==> src/rtl/input_cond_pkg.sv <==
// Shared defaults, counter-width helper and per-channel event type for input_conditioner.
package input_cond_pkg;

  localparam int DEF_CHANNELS        = 4;
  localparam int DEF_SYNC_STAGES     = 2;
  localparam int DEF_DEBOUNCE_CYCLES = 16;
  localparam int DEF_LONG_CYCLES     = 32768;

  // Bits needed to count 0..n-1, never narrower than one bit.
  function automatic int cnt_width(input int n);
    return (n <= 2) ? 1 : $clog2(n);
  endfunction

  typedef struct packed {
    logic level;
    logic press;
    logic release_pulse;
    logic long_press;
  } chan_evt_t;

endpackage

==> src/rtl/input_cond_channel.sv <==
// One conditioner channel: reset-to-inactive synchroniser, counter debouncer, edge pulses.
// Long-press detection is compiled in only when LONG_PRESS_EN is defined.
module input_cond_channel
  import input_cond_pkg::*;
#(
  parameter int SYNC_STAGES     = DEF_SYNC_STAGES,
  parameter int DEBOUNCE_CYCLES = DEF_DEBOUNCE_CYCLES,
  parameter int LONG_CYCLES     = DEF_LONG_CYCLES
) (
  input  logic      clk,
  input  logic      rst,
  input  logic      n_in,
  input  logic      enable,
  output chan_evt_t evt
);

  localparam int            CW     = cnt_width(DEBOUNCE_CYCLES);
  localparam logic [CW-1:0] C_LAST = CW'(DEBOUNCE_CYCLES - 1);

  logic [SYNC_STAGES-1:0] sync_q, sync_d;
  logic                   stable_q, stable_d;
  logic [CW-1:0]          cnt_q, cnt_d;
  logic                   press_q, press_d;
  logic                   release_q, release_d;
  logic                   synced;
  logic                   long_press;

  // The chain is active-low; it runs even while the channel is disabled.
  always_comb begin
    sync_d    = {sync_q[SYNC_STAGES-2:0], n_in};
    synced    = ~sync_q[SYNC_STAGES-1];
    stable_d  = stable_q;
    cnt_d     = '0;
    press_d   = 1'b0;
    release_d = 1'b0;
    if (!enable) begin
      stable_d = 1'b0;
    end else if (synced != stable_q) begin
      if (cnt_q == C_LAST) begin
        stable_d  = synced;
        press_d   = synced;
        release_d = ~synced;
      end else begin
        cnt_d = cnt_q + 1'b1;
      end
    end
  end

  always_ff @(posedge clk) begin
    if (rst) begin
      sync_q    <= '1;
      stable_q  <= 1'b0;
      cnt_q     <= '0;
      press_q   <= 1'b0;
      release_q <= 1'b0;
    end else begin
      sync_q    <= sync_d;
      stable_q  <= stable_d;
      cnt_q     <= cnt_d;
      press_q   <= press_d;
      release_q <= release_d;
    end
  end

`ifdef LONG_PRESS_EN
  localparam int            LW     = cnt_width(LONG_CYCLES + 1);
  localparam logic [LW-1:0] L_MAX  = LW'(LONG_CYCLES);
  localparam logic [LW-1:0] L_LAST = LW'(LONG_CYCLES - 1);

  logic [LW-1:0] long_cnt_q, long_cnt_d;
  logic          long_press_q, long_press_d;

  // Saturating hold counter; the pulse fires only on the step into saturation.
  always_comb begin
    long_cnt_d   = '0;
    long_press_d = 1'b0;
    if (enable && stable_q) begin
      long_cnt_d   = (long_cnt_q == L_MAX) ? long_cnt_q : long_cnt_q + 1'b1;
      long_press_d = (long_cnt_q == L_LAST);
    end
  end

  always_ff @(posedge clk) begin
    if (rst) begin
      long_cnt_q   <= '0;
      long_press_q <= 1'b0;
    end else begin
      long_cnt_q   <= long_cnt_d;
      long_press_q <= long_press_d;
    end
  end

  assign long_press = long_press_q;
`else
  assign long_press = 1'b0;
`endif

  assign evt.level         = stable_q;
  assign evt.press         = press_q;
  assign evt.release_pulse = release_q;
  assign evt.long_press    = long_press;

endmodule

==> src/rtl/input_conditioner.sv <==
// N-channel active-low input conditioner: generates one input_cond_channel per pad.
// Define LONG_PRESS_EN to build in the long-press detectors.
module input_conditioner
  import input_cond_pkg::*;
#(
  parameter int CHANNELS        = DEF_CHANNELS,
  parameter int SYNC_STAGES     = DEF_SYNC_STAGES,
  parameter int DEBOUNCE_CYCLES = DEF_DEBOUNCE_CYCLES,
  parameter int LONG_CYCLES     = DEF_LONG_CYCLES
) (
  input  logic                Clock,
  input  logic                Reset,
  input  logic [CHANNELS-1:0] nIn,
  input  logic [CHANNELS-1:0] ChanEnable,
  output logic [CHANNELS-1:0] Level,
  output logic [CHANNELS-1:0] Press,
  output logic [CHANNELS-1:0] Release,
  output logic [CHANNELS-1:0] LongPress
);

  chan_evt_t evt [CHANNELS];

  for (genvar i = 0; i < CHANNELS; i++) begin : g_chan
    input_cond_channel #(
      .SYNC_STAGES    (SYNC_STAGES),
      .DEBOUNCE_CYCLES(DEBOUNCE_CYCLES),
      .LONG_CYCLES    (LONG_CYCLES)
    ) u_chan (
      .clk   (Clock),
      .rst   (Reset),
      .n_in  (nIn[i]),
      .enable(ChanEnable[i]),
      .evt   (evt[i])
    );

    assign Level[i]     = evt[i].level;
    assign Press[i]     = evt[i].press;
    assign Release[i]   = evt[i].release_pulse;
    assign LongPress[i] = evt[i].long_press;
  end

endmodule

==> config.mk <==
export PLATFORM = asap7
export DESIGN_NAME = input_conditioner
export DESIGN_NICKNAME = d
export VERILOG_FILES = /design/src/rtl/input_cond_pkg.sv /design/src/rtl/input_cond_channel.sv /design/src/rtl/input_conditioner.sv
export SDC_FILE = /design/constraint.sdc
export NUM_CORES = 1
export LEC_CHECK = 0
export BUFFER_PORTS_ARGS = -buffer_cell BUFx2_ASAP7_75t_R
export CAP_MARGIN = 20
export CORE_MARGIN = 1
export CORE_UTILIZATION = 55
export CORNER = WC
export CTS_CLUSTER_DIAMETER = 8
export DETAILED_ROUTE_END_ITERATION = 6
export PLACE_DENSITY = 0.87
export RECOVER_POWER = 50
export SLEW_MARGIN = 20
export SYNTH_ARGS = -nofsm -noshare
export SYNTH_HDL_FRONTEND = slang
export SYNTH_SLANG_ARGS = --single-unit
==> constraint.sdc <==
# times in ps, capacitances in fF
create_clock -name Clock -period 360 [get_ports Clock]
set_input_delay 54 -clock Clock [delete_from_list [all_inputs] [get_ports Clock]]
set_output_delay 54 -clock Clock [all_outputs]
set_load 1 [all_outputs]
==> key figures, run 1 <==
Finish
  – ANT cells: 0
  – Nets@finish: 177
  – Share of cells above drive strength 1: 36.9%
  – Non-Filler Instances: 212
  – FILL cells: 195
  – Area delta synth->final: 12.7%

Timing
  – Setup TNS: 0 ps
  – RSZ-0062 raised after global routing: no
  – Max Clock Skew: 6.84 ps
  – Worst-margin pin slew: 161 ps
  – Fin. Hold Viols: 0
  – Rel. slew slack: 49.8%
  – Final Cycle Share: 85.4%
  – Endpoints failing setup: 0
  – Final min period: 308 ps
  – Max Slew Vio Count: 0
  – Fmax: 3250 MHz

Logic synthesis
  – Mapped cell area: 20.3 um^2
  – Post-synth top cells: DFFHQNx1, INVx1, BUFx2
  – Count leader, synth: DFFHQNx1
  – Ys flop type: DFFHQNx1
  – Async SR Flop Fraction: 0%
  – Ys Warns: 1
  – Leading area contributor after synthesis: DFFHQNx1
  – Synth top area cells: DFFHQNx1, AND3x1, BUFx2, AND2x2, NAND2x1
  – Synthesized flop and latch total: 36
  – Post-synth cell types: 23
  – Synthesized instance count: 147
  – Syn Area/Cell: 0.138 um^2
  – Sequential area share after synthesis: 51.7%
  – Share of the synthesized area in the top cell type: 51.7%

Clock tree
  – Skew-Pair Late Insertion Delay: 77 ps
  – Clock-pin slew of the registers on the worst-case setup and hold paths: 49 ps
  – Root buf cell: BUFx2
  – Gates resized, CTS repair: 0
  – CTS H-tree depth: 2
  – CTS Hold Bufs: 0
  – Setup Buffers After CTS: 0
  – Clock tree buffer depth: 2
  – Clk sinks: 36
  – CTS tree: done
  – Num CTS Buffers: 5

Pwr
  – PwrDens: 6500 nW/um^2
  – Sw frac: 21.8%
  – Logic pwr share: 4.3%
  – Leak: 281 nW
  – Peak VDD IR: 2570 uV
  – Clock power frac: 32.3%
  – Internal power: 116 uW
  – Sw power: 32.5 uW
  – Sequential Power Share: 63.4%

Detailed routing
  – Routed Antenna Nets: 0
  – M2 WL: 109 um
  – M4 WL: 20 um
  – Vias: 1093
  – Vias per cell: 5.16
  – DR pass1 iterations: 2
  – Post-route DRC: 0
  – Routed wl M3: 123 um
  – Iteration-0 DRC Markers: 6
  – Post-DR wirelength/cell: 1.24 um
  – Final WL: 263 um

Floorplan
  – Initial Utilization: 56.5%
  – Core area: 35.9 um^2
  – Die W: 8.08 um
  – Die height: 8.08 um
  – Die area: 65.2 um^2
  – Io pins: 26
  – FP Rows: 22

Place
  – Placer Congestion: 0.486
  – Port bufs: 21
  – HPWL Detailed: 205 um
  – DP Cell Count: 198

Hold path
  – Worst hold path type: in2reg

Critical path
  – CP peak stage delay: 107 ps
  – CP Cell Sequence: OR4x2 -> OR5x1 -> INVx2
  – Max FO, Critical Path: 5
  – Worst setup EP type: flop
  – Setup crit start kind: flop
  – Crit path required time: 423 ps
  – Kind of critical path: reg2reg
  – Crit path max-delay cell type: DFFHQNx1
  – Critical path arrival: 370 ps

Run status
  – Status: completed

Global routing
  – First-pass GRT wire length: 450 um
  – Vias in the first global route: 1127
  – Largest net degree at the start of global routing: 14
  – Gr usage total: 5.43%
  – Gr ovfl total: 0

Job
  – Max Cap Viol: 0
==> critical path: cells and delay by family, from the launching register on <==
| kind | cells | cell delay [ps] |
|---|---|---|
| buf+inv | 1 | 14 |
| flops | 1 | 107 |
| simple gates | 2 | 173 |
==> stage by stage <==
step                cell area, um^2  worst slack (ps)  hold slack (ps)  total power, mW  utilization [%]
finish                         22.9              52.5             16.0            0.149             63.7
global route                   22.9              45.0             7.85            0.153             63.7
CTS                            22.6              53.7             1.27            0.149             62.8
detailed placement             21.9              21.9             68.6            0.104             61.1
global placement               21.9              34.9             67.6            0.104             61.1
floorplan                      20.4              61.3             61.7            0.103                -
==> power by group through the flow <==
stage	Combinational, mW	Clock [mW]	Sequential [mW]
finish	0.00644	0.0480	0.0944
global route	0.00676	0.0517	0.0944
CTS	0.00571	0.0489	0.0944
detailed placement	0.00570	0	0.0984
global placement	0.00557	0	0.0983
floorplan	0.00454	0	0.0983
==> worst paths after layout <==
| kind | end | startpoint | depth (start not counted) | slack, ps |
|---|---|---|---|---|
| worst min register to register | g_chan[0].u_chan.sync_q[1] | g_chan[0].u_chan.sync_q[0] | 1 | 67 |
| worst max register to register | g_chan[1].u_chan.release_q | g_chan[1].u_chan.cnt_q[1] | 3 | 52 |
| worst min-delay path | g_chan[1].u_chan.sync_q[0] | Reset | 2 | 16 |
| worst max-delay path | g_chan[1].u_chan.release_q | g_chan[1].u_chan.cnt_q[1] | 3 | 52 |
==> layout make-up <==
type | count | area (um^2) | area share, %
multi-input combinational | 73 | 7.42 | 32.4
tap | 44 | 1.28 | 5.61
timing repair buffer | 28 | 2.04 | 8.92
tie | 4 | 0.175 | 0.764
sequential | 36 | 10.5 | 45.9
inverter | 19 | 0.846 | 3.69
clock buffer | 8 | 0.627 | 2.74
==> layer usage <==
metal | share of wire (%) | vias to the layer above | global-route usage (%)
M1 | - | 485 | -
M4 | 7.6 | 15 | 3.21
M2 | 41 | 549 | 10.6
M7 | 0 | - | 0
M5 | 3.4 | 0 | 2.91
M3 | 47 | 44 | 10.2
M6 | 0 | 0 | 0
==> placed cells by master (no fill, tap or decap) <==
cell / n
AND2x2: 11
AND3x1: 17
AND4x1: 2
AO21x1: 1
AOI211x1: 2
BUFx2: 35
BUFx4f: 1
DFFHQNx1: 36
INVx1: 18
INVx2: 1
NAND2x1: 11
NOR2x1: 3
OA211x2: 1
OAI21x1: 4
OR2x2: 4
OR3x1: 4
OR4x1: 3
OR4x2: 1
OR5x1: 1
TIELOx1: 4
XNOR2x2: 4
XOR2x2: 4
==> sequential cells by signal (all words and copies together), names as in the netlist <==
name	cells
g_chan.u_chan.release_q	4
g_chan.u_chan.stable_q	4
g_chan.u_chan.press_q	4
g_chan.u_chan.sync_q	8
g_chan.u_chan.cnt_q	16
==> cells by family (layout without fill, tap and decap cells) <==
family	after synthesis	count (layout)	share of synthesized area, %
DFF	36	36	51.7
xor gates and xnor gates	8	8	6.32
other	1	4	0.215
and+or+nand+nor	57	57	25.8
buffers and inverters	37	55	11.0
AOI/OAI and AO/OA	8	8	5.03
(Power assumes the default switching activity.)
==> inputs of run 2 (changes only) <==
--- a/config.mk
+++ b/config.mk
@@ -5,13 +5,13 @@
 export SDC_FILE = /design/constraint.sdc
 export NUM_CORES = 1
 export LEC_CHECK = 0
-export BUFFER_PORTS_ARGS = -buffer_cell BUFx2_ASAP7_75t_R
 export CAP_MARGIN = 20
 export CORE_MARGIN = 1
-export CORE_UTILIZATION = 55
+export CORE_UTILIZATION = 61
 export CORNER = WC
 export CTS_CLUSTER_DIAMETER = 8
 export DETAILED_ROUTE_END_ITERATION = 6
+export DONT_BUFFER_PORTS = 1
 export PLACE_DENSITY = 0.87
 export RECOVER_POWER = 50
 export SLEW_MARGIN = 20
==> key figures, run 2 (same netlist as run 1, synthesis figures left out) <==
Run status
  – Status: completed

Job
  – Max Cap Viol: 0

Detailed routing
  – Routed Antenna Nets: 0
  – Final WL: 285 um
  – Iteration-0 DRC Markers: 15
  – DR pass1 iterations: 4
  – Vias per cell: 5.57
  – Vias: 1126
  – Post-DR wirelength/cell: 1.41 um
  – Post-route DRC: 0

Place
  – HPWL Detailed: 196 um
  – Port bufs: 0
  – DP Cell Count: 175
  – Placer Congestion: 0.481

Critical path
  – CP Cell Sequence: OR4x2 -> OR5x1 -> BUFx2 -> INVx2
  – Max FO, Critical Path: 5
  – Crit path required time: 424 ps
  – Worst R2R Setup Slack: 25 ps
  – Crit path max-delay cell type: DFFHQNx1
  – Critical path arrival: 399 ps
  – Setup crit start kind: flop
  – Kind of critical path: reg2reg
  – CP peak stage delay: 112 ps
  – Worst setup EP type: flop

Timing
  – Max Slew Vio Count: 0
  – Final min period: 335 ps
  – Setup TNS: 0 ps
  – Endpoints failing setup: 0
  – Rel. slew slack: 57.6%
  – Worst-margin pin slew: 136 ps
  – RSZ-0062 raised after global routing: no
  – Max Clock Skew: 9.24 ps
  – Fmax: 2990 MHz
  – Final Cycle Share: 93.0%
  – Fin. Hold Viols: 0

Floorplan
  – FP Rows: 21
  – Die W: 7.77 um
  – Die area: 60.4 um^2
  – Die height: 7.77 um
  – Initial Utilization: 62.6%
  – Io pins: 26
  – Core area: 32.5 um^2

Clock tree
  – Clock-pin slew of the registers on the worst-case setup and hold paths: 53 ps
  – CTS H-tree depth: 2
  – CTS tree: done
  – Skew-Pair Late Insertion Delay: 79 ps
  – Num CTS Buffers: 5
  – Clk sinks: 36
  – Gates resized, CTS repair: 0
  – Clock tree buffer depth: 2
  – Root buf cell: BUFx2

Finish
  – Core Util, Final: 68.4%
  – Most frequent cells in the layout: DFFHQNx1, BUFx2, INVx1, AND3x1
  – Top reg by flops: g_chan.u_chan.cnt_q
  – Nets@finish: 169
  – ANT cells: 0
  – Commonest non-fill, non-tap cell in the layout: DFFHQNx1
  – Non-Filler Instances: 202
  – Share of cells above drive strength 1: 33.8%
  – Area delta synth->final: 9.33%
  – Largest regs: g_chan.u_chan.cnt_q (16), g_chan.u_chan.sync_q (8)
  – Max FFs per register: 16

Global routing
  – Largest net degree at the start of global routing: 13
  – First-pass GRT wire length: 482 um
  – Gr ovfl total: 0
  – Gr usage total: 6.47%
  – Vias in the first global route: 1151

Pwr
  – Clock power frac: 31.1%
  – Sw frac: 24.1%
  – Sequential Power Share: 64.3%
  – Peak VDD IR: 4870 uV
  – Leak: 258 nW
  – Sw power: 35.4 uW
  – PwrDens: 6620 nW/um^2
  – Internal power: 111 uW
  – Logic pwr share: 4.7%

Hold path
  – Worst hold path type: in2reg
==> run 2: stage by stage <==
step                hold WS [ps]  instance area (um^2)  total power, mW  setup slack (ps)
finish                      4.73                  22.2            0.147              25.4
global route                2.50                  22.2            0.151              20.9
CTS                         1.70                  22.1            0.147              24.9
detailed placement          63.9                  20.4            0.102              47.8
global placement            62.2                  20.4            0.102              58.4
floorplan                   61.7                  20.4            0.103              61.3
==> run 2: power by group through the flow <==
stage	Combinational [mW]	Clock (mW)	Sequential, mW
floorplan	0.00454	0	0.0983
global placement	0.00392	0	0.0984
detailed placement	0.00402	0	0.0984
CTS	0.00625	0.0460	0.0944
global route	0.00719	0.0489	0.0945
finish	0.00689	0.0456	0.0944
==> run 2: cell type report <==
cell class / instances / area (um^2)
Clock buffer: 5 / 0.365
Clock inverter: 3 / 0.219
Fill cell: 145 / 10.2
Inverter: 19 / 0.846
Multi-Input combinational cell: 73 / 7.42
Sequential cell: 36 / 10.5
Tap cell: 42 / 1.22
Tie cell: 4 / 0.175
Timing Repair Buffer: 20 / 1.46
==> run 2: per-layer routing <==
layer	up-vias	global-route usage (%)	wire [um]
M7	-	0	0
M6	0	0	0
M5	0	2.62	10
M4	14	4.62	31
M3	62	13.4	143
M2	581	11.2	99
M1	469	-	-
==> run 2: final timing paths <==
| kind | from | endpoint | cells past startpoint |
|---|---|---|---|
| max | g_chan[1].u_chan.cnt_q[0] | g_chan[1].u_chan.release_q | 4 |
| min | ChanEnable[2] | g_chan[2].u_chan.cnt_q[3] | 2 |
| max reg2reg | g_chan[1].u_chan.cnt_q[0] | g_chan[1].u_chan.release_q | 4 |
| min reg2reg | g_chan[3].u_chan.sync_q[0] | g_chan[3].u_chan.sync_q[1] | 1 |
==> run 2: repair_timing <==
action / in CTS / in global routing
setup endpoints to repair: 0 / 0
setup buffers: 0 / 0
hold buffers: 16 / 3
endpoints found under the hold margin: 11 / 7
==> run 2: worst max-delay path, delay by kind of cell (launching register included) <==
| kind | cells | cell delay (ps) |
|---|---|---|
| AND/OR/NAND/NOR | 2 | 166 |
| flip-flops | 1 | 112 |
| buffers and inverters | 2 | 44 |
